===== src/rtl/cchw_led_pkg.sv =====
// Shared constants and types for the LED-count scheduler slice.
package cchw_led_pkg;

    localparam int W_DEF       = 6;   // whole bits of an amplitude
    localparam int D_DEF       = 10;  // fractional bits of an amplitude
    localparam int LEDS_DEF    = 50;  // LEDs on the strip
    localparam int LEDS_X_DEF  = 20;  // 1/LEDS in 0.D fixed point
    localparam int BIN_QTY_DEF = 12;  // note bins per frame

    // Width of one per-bin count and of the running total (total may equal LEDS).
    localparam int CNT_W_DEF = $clog2(LEDS_DEF);
    localparam int TOT_W_DEF = CNT_W_DEF + 1;

    typedef enum logic [2:0] {
        IDLE,
        THRESH,
        LOAD,
        DIV,
        DONE
    } state_t;

endpackage


===== src/rtl/serial_divider.sv =====
// Restoring unsigned divider, one quotient bit per clock.
// quotient/done are presented combinationally in the cycle that computes
// the final bit, so the caller can consume the result on that same edge.
module serial_divider #(
    parameter int N = 16
) (
    input  logic         clk,
    input  logic         rst,
    input  logic         load,
    input  logic [N-1:0] dividend,
    input  logic [N-1:0] divisor,
    output logic [N-1:0] quotient,
    output logic         done
);

    localparam int IW = $clog2(N + 1);

    logic          run;
    logic [IW-1:0] iter;
    logic [N-1:0]  dq;       // dividend shifting out, quotient shifting in
    logic [N-1:0]  dvs;
    logic [N-1:0]  rem;      // partial remainder, always < divisor

    logic [N:0]    rem_sh;
    logic [N:0]    rem_sub;
    logic [N:0]    rem_sel;
    logic          q_bit;
    logic [N-1:0]  dq_nxt;

    // One restoring step: shift in next dividend bit, subtract if it fits.
    always_comb begin
        rem_sh   = {rem, dq[N-1]};
        rem_sub  = rem_sh - {1'b0, dvs};
        q_bit    = (rem_sh >= {1'b0, dvs});
        rem_sel  = q_bit ? rem_sub : rem_sh;
        dq_nxt   = {dq[N-2:0], q_bit};
        quotient = dq_nxt;
        done     = run && (iter == IW'(N - 1));
    end

    // Iteration state; load restarts from scratch.
    always_ff @(posedge clk or posedge rst) begin
        if (rst) begin
            run  <= 1'b0;
            iter <= '0;
            dq   <= '0;
            dvs  <= '0;
            rem  <= '0;
        end else if (load) begin
            run  <= 1'b1;
            iter <= '0;
            dq   <= dividend;
            dvs  <= divisor;
            rem  <= '0;
        end else if (run) begin
            dq   <= dq_nxt;
            rem  <= N'(rem_sel);
            iter <= iter + IW'(1);
            if (done)
                run <= 1'b0;
        end
    end

endmodule


===== src/rtl/led_count_scheduler.sv =====
// Per-frame LED count allocation: threshold = sum/LEDS, then each bin's
// amplitude is divided by the threshold on one shared serial divider.
// Counts are clamped so the running total never exceeds LEDS; lower bins
// are served first and therefore win when the strip runs out.
module led_count_scheduler
    import cchw_led_pkg::*;
#(
    parameter int W       = W_DEF,
    parameter int D       = D_DEF,
    parameter int LEDS    = LEDS_DEF,
    parameter int LEDS_X  = LEDS_X_DEF,
    parameter int BIN_QTY = BIN_QTY_DEF
) (
    input  logic                                   clk,
    input  logic                                   rst,
    input  logic                                   start,
    input  logic [BIN_QTY-1:0][W+D-1:0]            noteAmplitudes_i,
    input  logic [W+D+$clog2(BIN_QTY)-1:0]         amplitudeSumNew_i,
    output logic                                   busy,
    output logic [BIN_QTY-1:0][$clog2(LEDS)-1:0]   LEDCount,
    output logic [$clog2(LEDS):0]                  ledTotal,
    output logic                                   data_v
);

    localparam int N  = W + D;
    localparam int SW = W + D + $clog2(BIN_QTY);
    localparam int CW = $clog2(LEDS);
    localparam int TW = CW + 1;
    localparam int IW = $clog2(BIN_QTY + 1);

    state_t                       state, state_nxt;

    logic [BIN_QTY-1:0][N-1:0]    amp_q;
    logic [SW-1:0]                sum_q;
    logic [N-1:0]                 thr_q;
    logic [IW-1:0]                idx;
    logic [TW-1:0]                total;
    logic [BIN_QTY-1:0][CW-1:0]   cnt_q;

    logic [SW-1:0]                thr_full;
    logic [N-1:0]                 thr_c;
    logic                         div_load;
    logic                         div_done;
    logic [N-1:0]                 div_q;
    logic [CW-1:0]                q_sat;
    logic [TW-1:0]                room;
    logic [CW-1:0]                cnt_new;
    logic [BIN_QTY-1:0][CW-1:0]   cnt_nxt;
    logic [TW-1:0]                total_nxt;
    logic                         last_bin;

    serial_divider #(.N(N)) u_div (
        .clk      (clk),
        .rst      (rst),
        .load     (div_load),
        .dividend (amp_q[idx]),
        .divisor  (thr_q),
        .quotient (div_q),
        .done     (div_done)
    );

    // Threshold from captured sum, saturated into W.D; clamp bookkeeping.
    always_comb begin
        thr_full  = SW'(((SW+D)'(sum_q) * (SW+D)'(LEDS_X)) >> D);
        thr_c     = (|thr_full[SW-1:N]) ? '1 : thr_full[N-1:0];
        q_sat     = (div_q > N'(LEDS)) ? CW'(LEDS) : div_q[CW-1:0];
        room      = TW'(LEDS) - total;
        cnt_new   = ({1'b0, q_sat} > room) ? room[CW-1:0] : q_sat;
        last_bin  = (idx == IW'(BIN_QTY - 1));
        cnt_nxt   = cnt_q;
        total_nxt = total;
        if (state == DIV && div_done) begin
            cnt_nxt[idx] = cnt_new;
            total_nxt    = total + TW'(cnt_new);
        end
    end

    // State register.
    always_ff @(posedge clk or posedge rst) begin
        if (rst)
            state <= IDLE;
        else
            state <= state_nxt;
    end

    // Next-state and control outputs.
    always_comb begin
        state_nxt = state;
        div_load  = 1'b0;
        busy      = (state != IDLE);
        case (state)
            IDLE:   if (start) state_nxt = THRESH;
            THRESH: state_nxt = (thr_c == '0) ? DONE : LOAD;
            LOAD: begin
                div_load  = 1'b1;
                state_nxt = DIV;
            end
            DIV:    if (div_done) state_nxt = last_bin ? DONE : LOAD;
            DONE:   state_nxt = IDLE;
            default: state_nxt = IDLE;
        endcase
    end

    // Frame capture and per-bin accumulation.
    always_ff @(posedge clk or posedge rst) begin
        if (rst) begin
            amp_q <= '0;
            sum_q <= '0;
            thr_q <= '0;
            idx   <= '0;
            total <= '0;
            cnt_q <= '0;
        end else begin
            case (state)
                IDLE: if (start) begin
                    amp_q <= noteAmplitudes_i;
                    sum_q <= amplitudeSumNew_i;
                    idx   <= '0;
                    total <= '0;
                    cnt_q <= '0;
                end
                THRESH: thr_q <= thr_c;
                DIV: if (div_done) begin
                    cnt_q <= cnt_nxt;
                    total <= total_nxt;
                    idx   <= idx + IW'(1);
                end
                default: ;
            endcase
        end
    end

    // Published results: loaded on the edge into DONE, so they are valid
    // alongside data_v and hold until the next frame finishes.
    always_ff @(posedge clk or posedge rst) begin
        if (rst) begin
            LEDCount <= '0;
            ledTotal <= '0;
            data_v   <= 1'b0;
        end else begin
            data_v <= (state_nxt == DONE);
            if (state_nxt == DONE) begin
                LEDCount <= cnt_nxt;
                ledTotal <= total_nxt;
            end
        end
    end

endmodule


===== config.mk =====
export PLATFORM = ihp-sg13g2
export DESIGN_NAME = led_count_scheduler
export DESIGN_NICKNAME = d
export VERILOG_FILES = /design/src/rtl/cchw_led_pkg.sv /design/src/rtl/serial_divider.sv /design/src/rtl/led_count_scheduler.sv
export SDC_FILE = /design/constraint.sdc
export NUM_CORES = 1
export LEC_CHECK = 0
export BUFFER_PORTS_ARGS = -buffer_cell sg13g2_buf_2
export CORE_MARGIN = 22
export CORE_UTILIZATION = 59
export CTS_BUF_LIST = sg13g2_buf_16
export DETAILED_ROUTE_END_ITERATION = 12
export HOLD_SLACK_MARGIN = 0.05
export PLACE_DENSITY = 0.83
export SLEW_MARGIN = 5
export SYNTH_ARGS = -nofsm -noshare
export SYNTH_HDL_FRONTEND = slang
export SYNTH_SLANG_ARGS = --single-unit

===== constraint.sdc =====
create_clock -name clk -period 10.4 [get_ports clk]
set_input_delay 0.52 -clock clk [delete_from_list [all_inputs] [get_ports clk]]
set_output_delay 0.52 -clock clk [all_outputs]
set_load 0.01 [all_outputs]

Word-level counts from Yosys, hierarchy flattened
Index checks and enable logic that the tools add are counted.
- eq/ne operators: 8
- multiplexer cells: 34
- reduce and logical (&&, ||, !) cells: 10
- add/subtract/negate cells: 5
- order comparisons: 5
- $mul: 1
- operators with widths (cell ; number):
    72-bit two-way mux ; 3
    72-bit case mux with 2 select lines ; 1
    16-bit two-way mux ; 6
    72-bit bitwise mux ; 1
    16-bit binary-select mux with 4-bit select ; 1
    6-bit demux with 4-bit select ; 1
    20-bit by 3-bit multiplier with 23-bit output, second input constant ; 1
    7-bit two-way mux ; 3
    6-bit two-way mux ; 3
    17-bit by 15-bit greater-or-equal comparator with 1-bit output ; 1
    16-bit by 6-bit > comparator with 1-bit output, second input constant ; 1
    16-bit logical NOT ; 1
    16-bit by 15-bit subtractor with 16-bit output ; 1
    7-bit case mux with 2 select lines ; 1
    3-bit two-way mux ; 4
    3-bit case mux with 4 select lines ; 1
    5-bit two-way mux ; 2
    4-bit two-way mux ; 2
    4-bit case mux with 2 select lines ; 1
    7-bit by 6-bit adder with 7-bit output ; 1
    6-bit by 7-bit > comparator with 1-bit output ; 1
    6-bit by 7-bit subtractor with 7-bit output, first input constant ; 1
    3-bit by 2-bit == test with 1-bit output, second input constant ; 2
    5-bit by 1-bit adder with 5-bit output, second input constant ; 1
    15 further kinds ; 22
- bits in registers: 446
- logic and storage cells: 111
- output and inout port bits: 81
- input port bits: 215

Longest topological paths before layout
Gate-level depths: netlist of the first run.
- depth after elaboration: 9
- depth in mapped cells: 25
- gate-level depth less buffers: 16

Modules after synthesis
A second synthesis of the first run with hierarchy kept.
- cell total of the unflattened synthesis: 2278
- area total of the unflattened synthesis: 42635.8 µm²
- by module, submodules not included (module ; sequential area each (µm²) ; instances ; cells each ; area an instance (µm²)):
    led_count_scheduler ; 19203.6 ; 1 ; 1875 ; 36523.2
    serial_divider ; 2645.4 ; 1 ; 403 ; 6112.6

Worst setup path after synthesis of the first run
Ideal clock, no wire load.
- kind: reg-to-reg
- from: register sum_q[8]
- to: register LEDCount[12] (netlist name)
- cell stages (with the launch flop): 25
- setup time: 122 ps
- required time: 10278 ps
- setup slack: 7357 ps
- arrival time: 2922 ps
- cells stage by stage: dfrbpq_1 -> buf_8 -> nor2b_1 -> buf_4 -> o21ai_1 -> a21oi_2 -> o21ai_1 -> a21o_2 -> buf_8 -> nand4_1 -> a221oi_1 -> buf_4 -> nand4_1 -> a221oi_1 -> buf_4 -> mux2_1 -> a221oi_1 -> and3_1 -> nand4_1 -> or2_1 -> buf_8 -> nand2_2 -> buf_16 -> buf_16 -> mux2_1
- longest elaborated chain between the ends: 5
- RTL lines (element ; RTL line ; RTL):
    start, declared ; led_count_scheduler.sv:34 ; logic [SW-1:0] sum_q;
    start signal, assigned ; led_count_scheduler.sv:117 ; sum_q <= amplitudeSumNew_i;
    20-bit by 3-bit multiplier with 23-bit output ; led_count_scheduler.sv:64 ; thr_full = SW'(((SW+D)'(sum_q) * (SW+D)'(LEDS_X)) >> D);
    16-bit logical NOT ; led_count_scheduler.sv:93 ; THRESH: state_nxt = (thr_c == '0) ? DONE : LOAD;
    3-bit two-way mux ; led_count_scheduler.sv:93 ;
    3-bit case mux with 4 select lines ; led_count_scheduler.sv:91 ; case (state)
    3-bit == test ; led_count_scheduler.sv:142 ; if (state_nxt == DONE) begin
    end signal, assigned ; led_count_scheduler.sv:143 ; LEDCount <= cnt_nxt;
    end, declared ; led_count_scheduler.sv:20 ; output logic [BIN_QTY-1:0][$clog2(LEDS)-1:0] LEDCount,
Every way passes these cells.
A chain may end at the register's enable or synchronous reset.

Final worst setup path of the first run
- from: register sum_q[6]
- to: register LEDCount[50] (netlist name)
The elaborated chain is that of the path after synthesis.

==> out/qor.yml, run 1 <==
status:
  outcome: "complete, no violations"
detailed_routing:
  vias: 17100
  dr.pass1.iters: 4
  post-route-drc-count: 0
  wl_per_cell_um: 33.6
  via_per_inst: 6.85
  wirelength_um: 83900
  drtAntennaViolNets: 0
  drt-initial-drc-count: 1125
power_and_ir_drop:
  p_leak_nw: 1840
  power.density_nw_per_um2: 117
  p_comb_frac: 0.228
  p_int_mw: 4.18
  p_sw_mw: 1.33
  peakVddDrop_uv: 2810
  clockPowerShare: 0.253
  swShare: 0.242
  seqPwrFrac: 0.519
placement:
  dp_hpwl_um: 65400
  portBuffers: 295
  gp_congestion: 0.625
  dp_cells: 2432
layout:
  mostFrequentLayoutCell: "dfrbpq_1"
  n_fill_cell: 3083
  fin_cells: 2498
  area_delta_synth_final_pct: 11.9
  final_cell_mix: "445 x dfrbpq_1, 346 x mux2_1, 295 x buf_2"
  drive_gt1_frac: 0.155
  num-nets-final: 2714
  diodes: 0
clock_network:
  cts-htree-levels: 3
  cts_root_buffer: "buf_16"
  postCtsHoldBufs: 0
  postCtsSetupBuffers: 0
  cts_made_buffers: 65
  cts_sinks: 445
  clock_latency_ns: 0.29
  cts_buffer_depth: 3
  cts_resized: 0
  clkTransAtPathRegs_ns: 0.02
  cts_tree: "built"
yosys:
  synth_ff_type: "dfrbpq_1"
  synth_comb_area_leader: "multiplexers"
  synth_area_um2: 42100
  syn-num-nets: 2347
  ys_seq_area_frac: 0.517
  netlist_instances: 2132
  synthDistinctLibCells: 41
  synth_compound_area_frac: 0.0958
  syn_area_per_cell_um2: 19.8
  yosys_warnings: 1
  yosys.area_share.simple: 0.108
  synth-seq-cells: 445
  synth_xor_area_frac: 0.0248
  synthMuxAreaShare: 0.193
critical_path:
  cp.required_ns: 10.56
  path_cells: "buf_1 -> nor2b_1 -> o21ai_1 -> a21oi_2 -> o21ai_1 -> a21o_2 -> nand4_1 -> a221oi_1 -> nand3_1 -> a221oi_1 -> mux2_1 -> a221oi_1 -> and3_1 -> nand4_1 -> or2_1 -> nand2_2 -> buf_1 -> buf_1 -> mux2_1"
  cp_max_fo: 8
  crit_buf_inv: 3
  endpoint_kind: "register"
  cp.arrival_ns: 4.79
  crit_path_max_incr_delay_ns: 0.54
  worstSetupPathType: "reg -> reg"
  crit_family: "compound AO/OA/AOI/OAI gates"
  cp_slowest_cell: "a221oi_1"
  start_kind: "register"
die:
  dieHeight_um: 311
  die_w_um: 311
  ioPinCount: 296
  die-area_um2: 96900
  initial_core_util: 0.597
  rows: 70
  core_area_um2: 70600
  nWellTaps: 0
global_route:
  grt_usage: 0.110
  grt_overflow_total: 0
  antenna_found_initial: 0
  grt_max_degree: 9
  grt_pass1_vias: 17400
  grt_pass1_wl_um: 127000
sta:
  slew_viol_final: 0
  slew_headroom: 0.706
  timing.final.crit_share: 0.445
  drv_fanout: 0
  fmax_ghz: 0.216
  tns_ns: 0
  setup_viol: 0
  worst_slew_pin_slew_ns: 0.738
  rsz0062_at_grt: "false"
  hold_viol: 0
  fin_skew_ns: 0.0135
  min_period_ns: 4.62
job:
  cap_violations: 0
hold_path:
  hp-class: "reg -> reg"
per-stage QoR:
step | instance area [um^2] | hold WS, ns | setup WS (ns) | util | power (mW)
6_report | 47200 | 0.282 | 5.78 | 0.668 | 5.51
5_1_grt | 47200 | 0.294 | 5.45 | 0.668 | 5.72
4_1_cts | 47200 | 0.282 | 5.90 | 0.668 | 5.51
3_5_place_dp | 44200 | 0.277 | 5.88 | 0.626 | 4.11
3_3_place_gp | 44200 | 0.272 | 6.14 | 0.626 | 4.06
2_1_floorplan | 42100 | 0.262 | 2.19 | - | 3.91
worst paths after layout:
| path | slack [ns] | startpoint | end | cells past startpoint |
|---|---|---|---|---|
| max | 5.78 | sum_q[6] | LEDCount[50] | 19 |
| min | 0.28 | cnt_q[63] | cnt_q[63] | 2 |
| max reg2reg | 5.78 | sum_q[6] | LEDCount[50] | 19 |
| min reg2reg | 0.28 | cnt_q[63] | cnt_q[63] | 2 |
| max in group asynchronous | 8.02 | rst | u_div.rem[4] | 10 |
| min in group asynchronous | 0.66 | rst | amp_q[87] | 3 |
power groups by stage:
stage | Sequential (mW) | Combinational, mW | Clock (mW)
6_report | 2.86 | 1.26 | 1.40
5_1_grt | 2.89 | 1.37 | 1.46
4_1_cts | 2.86 | 1.25 | 1.40
3_5_place_dp | 2.87 | 1.23 | 0
3_3_place_gp | 2.86 | 1.20 | 0
2_1_floorplan | 2.85 | 1.06 | 0
registers in the layout (all words and copies together), names as in the netlist:
register,flops
u_div.rem,16
u_div.dq,16
data_v,1
u_div.iter,5
sum_q,20
amp_q,192
total,7
u_div.dvs,15
u_div.run,1
state,2
LEDCount,72
ledTotal,7
cnt_q,72
idx,4
thr_q,15
synth_stat cells (2+ instances only):
master    instances  area share
nand2_2           2     0.00052
a22oi_1          34      0.0088
nand2_1         217       0.037
nand2b_1         28      0.0060
nor2_2            3     0.00078
buf_2            19      0.0041
nor4_1            8      0.0021
buf_1           170       0.029
nor4_2            2      0.0010
o21ai_1         197       0.042
mux2_1          346        0.15
nor2_1          117       0.020
nand4_1          21      0.0054
xnor2_1          57       0.020
or4_1             3      0.0010
buf_8            11      0.0062
or2_1            10      0.0022
buf_4            22      0.0076
and2_1           20      0.0043
a221oi_1         20      0.0069
a21o_1           65       0.020
nor3_1           27      0.0058
xor2_1           15      0.0052
a21oi_1          68       0.015
inv_1            45      0.0058
and3_1           10      0.0030
inv_2             5     0.00086
nand3b_1          4      0.0012
nand3_1          37      0.0080
dfrbpq_1        445        0.52
mux4_1           48       0.043
nor2b_1          32      0.0069
a21oi_2           8      0.0028
buf_16            7      0.0075
a21o_2            2     0.00069
nor2b_2           2     0.00060
layer usage:
metal	wire (um)	vias up	share of wire	GRT usage
Metal1	-	8544	-	-
Metal2	43700	8109	0.52	0.272
Metal3	37300	451	0.44	0.175
Metal4	2830	6	0.034	0.00325
Metal5	25	-	0.00030	0
cell families after synthesis:
family	after synthesis
AOI/OAI and AO/OA	394
xor gates and xnor gates	72
buffers and inverters	279
DFF	445
muxes	395
and+or+nand+nor	547
worst register-to-register path: stages, from the launching register on:
cell,delay (ns)
dfrbpq_1,0.23
buf_1,0.19
nor2b_1,0.14
o21ai_1,0.15
a21oi_2,0.10
o21ai_1,0.14
a21o_2,0.17
nand4_1,0.12
a221oi_1,0.43
nand3_1,0.26
a221oi_1,0.54
mux2_1,0.27
a221oi_1,0.20
and3_1,0.16
nand4_1,0.20
or2_1,0.29
nand2_2,0.16
buf_1,0.26
buf_1,0.27
mux2_1,0.22
area by class of cell:
class                   instances  area [um^2]  share of cell area
clock inverters                 1         10.9            0.000231
repair buffers                529         4370              0.0928
clock buffers                  65         2950              0.0625
multi-input cells            1408        17700               0.376
flip-flops and latches        445        21800               0.462
inverters                      50          281             0.00596
Power figures use the tool's default switching activity.
==> inputs of run 2 (changes only) <==
Settings changed: ABC_AREA from default to 1, CORE_UTILIZATION 59 to 58.
Clock period 10.4 ns to 4.6 ns, I/O delays scaled along.
==> run 2 against run 1 <==
Net effect: sequential power grew to 2.8 times the previous value; synthesized cell count shrank 2.9%; via count fell by 2.5%; worst hold slack worse by 0.16 ns; flip-flop and latch count unchanged; register-to-register slack got worse by 5.0 ns; utilization increased by 1.0 points; largest cell class unchanged; sequential share of layout area up 3.3 points; largest power group unchanged; total power increased to 2.8 times the previous value; critical path depth up 17.
==> out/qor.yml, run 2 <==
yosys:
  synth_area_um2: 38300
  synthDistinctLibCells: 35
  yosys_warnings: 1
  yosysTopAreaCellShare: 0.570
  synth_top_area_cell: "dfrbpq_1"
  syn-num-nets: 2285
  synth_most_common_cell: "dfrbpq_1"
  syn_area_per_cell_um2: 18.5
  synth_ff_type: "dfrbpq_1"
  synth.area.top_cells: "dfrbpq_1 57%, mux2_1 10%, o21ai_1 6.4%"
  netlist_instances: 2070
  synth_common_cells: "445 x dfrbpq_1, 268 x o21ai_1, 267 x nand2_1"
  synth-seq-cells: 445
  ys_seq_area_frac: 0.570
detailed_routing:
  drt-initial-drc-count: 1085
  drtAntennaViolNets: 0
  via_per_inst: 6.69
  post-route-drc-count: 0
  dr.pass1.iters: 5
  wirelength_um: 81500
  vias: 16700
  wl_per_cell_um: 32.7
layout:
  utilization: 0.678
  regArea_um2: 21800
  mostFrequentLayoutCell: "dfrbpq_1"
  diodes: 0
  top_regs: "amp_q (192), LEDCount (72), cnt_q (72)"
  final_cell_mix: "445 x dfrbpq_1, 298 x buf_2, 268 x o21ai_1"
  finalInstanceArea_um2: 44000
  num-nets-final: 2709
  drive_gt1_frac: 0.169
  multiInputGateArea_um2: 14300
  largest_reg_flops: 192
  area_delta_synth_final_pct: 15.0
  largest_register: "amp_q"
  n_fill_cell: 2843
placement:
  dp_hpwl_um: 63500
  portBuffers: 295
  dpl_cell_area_um2: 41000
  gp_congestion: 0.611
critical_path:
  worst_r2r_path_depth: 36
  cp_slowest_cell: "nand2_1"
  reg2reg_to: "LEDCount[65]"
  endpoint_kind: "register"
  worstSetupPathType: "reg -> reg"
  crit_family: "simple AND/OR/NAND/NOR gates"
  start_kind: "register"
  reg2reg_slack_ns: 0.80
  cp.required_ns: 4.75
  crit_buf_inv: 6
  cp.arrival_ns: 3.95
  crit_path_max_incr_delay_ns: 0.25
  r2r-start: "sum_q[6]"
  path_common_cell: "o21ai_1"
  cp_max_fo: 7
global_route:
  antenna_found_initial: 0
  busiest_layer: "Metal2"
  grtUsagemetal4: 0.00492
  grt_overflow_total: 0
  grt_max_degree: 9
  gr-usage-metal2: 0.284
  grt_pass1_vias: 16900
  grt_usage: 0.116
  grt_pass1_wl_um: 124000
  grt_use_metal3: 0.186
job:
  cap_violations: 0
hold_path:
  hold_depth: 3
  hp-class: "in -> reg"
  min_from: "amplitudeSumNew_i[4]"
  min_to: "sum_q[4]"
clock_network:
  postCtsSetupBuffers: 0
  clkTransAtPathRegs_ns: 0.02
  cts_root_buffer: "buf_16"
  cts-htree-levels: 3
  cts_made_buffers: 65
  cts_resized: 0
  postCtsHoldBufs: 0
  cts_sinks: 445
  cts_buffer_depth: 3
  cts_tree: "built"
  clock_latency_ns: 0.28
die:
  nWellTaps: 0
  dieHeight_um: 301
  rows: 67
  core_area_um2: 64900
  initial_core_util: 0.590
  die_w_um: 301
  ioPinCount: 296
  die-area_um2: 90500
power_and_ir_drop:
  p_leak_nw: 1640
  power.density_nw_per_um2: 352
  peakVddDrop_uv: 5700
sta:
  slew_headroom: 0.815
  hold_viol: 0
  tns_ns: 0
  timing.hold.ws_ns: 0.120
  worst_slew_pin_slew_ns: 0.463
  drv_fanout: 0
  slew_viol_final: 0
  setup_viol: 0
  rsz0062_at_grt: "false"
  min_period_ns: 3.80
  timing.final.crit_share: 0.827
  fmax_ghz: 0.263
  fin_skew_ns: 0.00791
status:
  outcome: "complete, no violations"
==> run 2: cell count changes after synthesis, sizes merged, moves of 18 or more <==
cell / previous run / this run
mux4: 48 / 0
mux2: 347 / 211
xnor2: 57 / 39
nand2: 219 / 305
a21o: 67 / 4
a21oi: 76 / 147
o21ai: 197 / 268
a22oi: 34 / 117
nor2b: 34 / 14
buf: 229 / 172
a221oi: 20 / 1
inv: 50 / 92
==> run 2: cell families (layout without fill, tap and decap cells) <==
logic type / count (synthesis) / count (layout) / share of synthesized area
xor+xnor: 69 / 69 / 0.0262
simple gates: 544 / 544 / 0.115
mux: 211 / 211 / 0.100
compound gates: 537 / 537 / 0.133
buf+inv: 264 / 687 / 0.0559
flops: 445 / 445 / 0.570
==> run 2: worst max path at each step <==
stage	from	end	slack (ns)	cells after the start
global placement	sum_q[6]	LEDCount[48]	1.05	37
global route	sum_q[6]	LEDCount[65]	0.43	36
detailed placement	sum_q[6]	LEDCount[49]	0.89	36
floorplan	rst	LEDCount[0]	0.40	1
finish	sum_q[6]	LEDCount[65]	0.80	36
CTS	sum_q[6]	LEDCount[65]	0.84	36
==> run 2: layer usage <==
layer,part of all wire,routed length [um]
Metal4,0.044,3570
Metal5,0.0012,101
Metal3,0.45,36700
Metal2,0.50,41100
==> run 2: per-stage QoR <==
step | worst slack (ns) | total power, mW | instances
after floorplan | 0.396 | 11.1 | 2070
after global placement | 1.05 | 12.0 | 2427
after detailed placement | 0.889 | 12.3 | 2427
after CTS | 0.844 | 15.4 | 2493
after global routing | 0.429 | 16.2 | 2493
final | 0.797 | 15.5 | 2493
==> run 2: tightest hold or removal path: stages <==
cell and delay, ns:
buf_2 0.06, nand2_1 0.04, o21ai_1 0.04
==> run 2: cell type report <==
cell class	count	share of cell area
inverters	92	0.0121
repair buffers	529	0.0995
flip-flops and latches	445	0.495
clock buffers	65	0.0670
clock inverters	1	0.000247
multi-input cells	1361	0.326
==> run 2: power by group <==
group | internal [mW] | total (mW) | switching (mW)
logic | 1.73 | 4.25 | 2.52
registers | 7.41 | 8.08 | 0.672
clock network | 2.05 | 3.15 | 1.09
==> inputs of run 3 (changes only) <==
Clock period 4.6 ns to 3.88 ns, I/O delays scaled along.
==> run 3 against run 2 <==
Net effect: clock power increased by 19%; largest cell class unchanged; largest power group unchanged; flip-flop and latch count is the same; setup slack got worse by 0.43 ns; sequential share of layout area about the same; clock-buffer cell count unchanged; critical path depth increased by 9; highest routed layer unchanged.
==> out/qor.yml, run 3 (synthesis results as in run 2) <==
detailed_routing:
  wl_metal4_um: 3070
  wl_metal3_um: 37000
  drtAntennaViolNets: 0
  wirelength_um: 82000
  dr.pass1.iters: 5
  post-route-drc-count: 0
  metal2_length_um: 41900
  vias: 16800
  via_per_inst: 6.73
  wl_per_cell_um: 32.8
  drt-initial-drc-count: 1056
layout:
  num-nets-final: 2713
  top_regs: "amp_q (192), LEDCount (72), cnt_q (72)"
  diodes: 0
  area_delta_synth_final_pct: 15.1
  drive_gt1_frac: 0.170
  final_cell_mix: "445 x dfrbpq_1, 300 x buf_2, 268 x o21ai_1"
  largest_register: "amp_q"
  finalInstanceArea_um2: 44000
  mostFrequentLayoutCell: "dfrbpq_1"
  largest_reg_flops: 192
sta:
  tns_ns: 0
  rsz0062_at_grt: "false"
  drv_fanout: 0
  worst_slew_pin_slew_ns: 0.609
  hold_viol: 0
  timing.hold.ws_ns: 0.0878
  slew_headroom: 0.757
  setup_viol: 0
  min_period_ns: 3.51
  fin_skew_ns: 0.0116
  timing.final.crit_share: 0.905
  slew_viol_final: 0
  fmax_ghz: 0.285
clock_network:
  cts_resized: 0
  cts_sinks: 445
  cts_buffer_depth: 3
  cts_tree: "built"
  cts-htree-levels: 3
  postCtsSetupBuffers: 0
  postCtsHoldBufs: 0
  cts_made_buffers: 65
  clkTransAtPathRegs_ns: 0.02
  clock_latency_ns: 0.28
  cts_root_buffer: "buf_16"
power_and_ir_drop:
  finalPower_mw: 18.3
  peakVddDrop_uv: 4290
  power.density_nw_per_um2: 417
  p_leak_nw: 1640
critical_path:
  endpoint_kind: "register"
  start_kind: "register"
  cp.required_ns: 4.04
  critPathLaunch: "u_div.dvs[0]"
  crit_path_max_incr_delay_ns: 0.21
  r2r-start: "u_div.dvs[0]"
  cp_max_fo: 7
  path_common_cell: "nand2_2"
  cp.arrival_ns: 3.67
  worstSetupPathType: "reg -> reg"
  cp_slowest_cell: "dfrbpq_1"
hold_path:
  min_from: "amplitudeSumNew_i[16]"
  hp-class: "in -> reg"
global_route:
  grt_overflow_total: 0
  grt_max_degree: 9
  grt_pass1_vias: 17200
  antenna_found_initial: 0
  grt_pass1_wl_um: 124000
  grt_usage: 0.116
placement:
  dp_hpwl_um: 63600
  gp_congestion: 0.619
  portBuffers: 295
  dpl_cell_area_um2: 41100
die:
  rows: 67
  dieHeight_um: 301
  ioPinCount: 296
  die-area_um2: 90500
  nWellTaps: 0
  core_area_um2: 64900
  initial_core_util: 0.590
  die_w_um: 301
status:
  outcome: "complete, no violations"
job:
  cap_violations: 0
==> run 3: cell count changes in the layout (fill, tap and decap cells not counted) <==
cell,previous run,this run
buf_1,231,233
buf_2,298,300
inv_2,5,4
inv_4,3,4
==> run 3: report_power, final <==
part           internal, mW  switching, mW  total, mW
sequential             8.78          0.794       9.57
combinational          2.05           2.98       5.03
clock                  2.44           1.30       3.74
==> run 3: worst max-delay path, delay by kind of cell, from the launching register on <==
kind	cells	cell delay, ns
AO/OA/AOI/OAI	2	0.19
buffers and inverters	2	0.23
flip-flops	1	0.21
AND/OR/NAND/NOR	41	2.78
==> run 3: per-stage QoR <==
stage,setup slack (ns),instances,utilization
4_1_cts,0.447,2497,0.678
2_1_floorplan,1.05,2070,-
3_5_place_dp,0.437,2431,0.633
6_report,0.370,2497,0.678
3_3_place_gp,0.601,2431,0.633
5_1_grt,0.0249,2497,0.678
==> run 3: worst paths after layout <==
check                      cells past startpoint  slack [ns]            to
setup / recovery                              45        0.37   ledTotal[6]
hold / removal                                 3        0.09     sum_q[16]
setup reg to reg                              45        0.37   ledTotal[6]
hold reg to reg                                2        0.28  LEDCount[45]
max in group asynchronous                      8        2.46     amp_q[10]
min in group asynchronous                      3        0.33     cnt_q[17]
==> run 3: layout make-up <==
cell class / instances / area (um^2)
Sequential cell: 445 / 21800
Fill cell: 2870 / 20900
Multi-Input combinational cell: 1361 / 14300
Timing Repair Buffer: 533 / 4410
Clock buffer: 65 / 2950
Inverter: 92 / 537
Clock inverter: 1 / 10.9
==> run 3: layer usage <==
metal / global-route usage / share of wire / vias to the layer above
Metal2: 0.285 / 0.51 / 8001
Metal3: 0.186 / 0.45 / 507
Metal4: 0.00310 / 0.037 / 6
Metal5: 0 / 0.00057 / -
Metal1: - / - / 8285
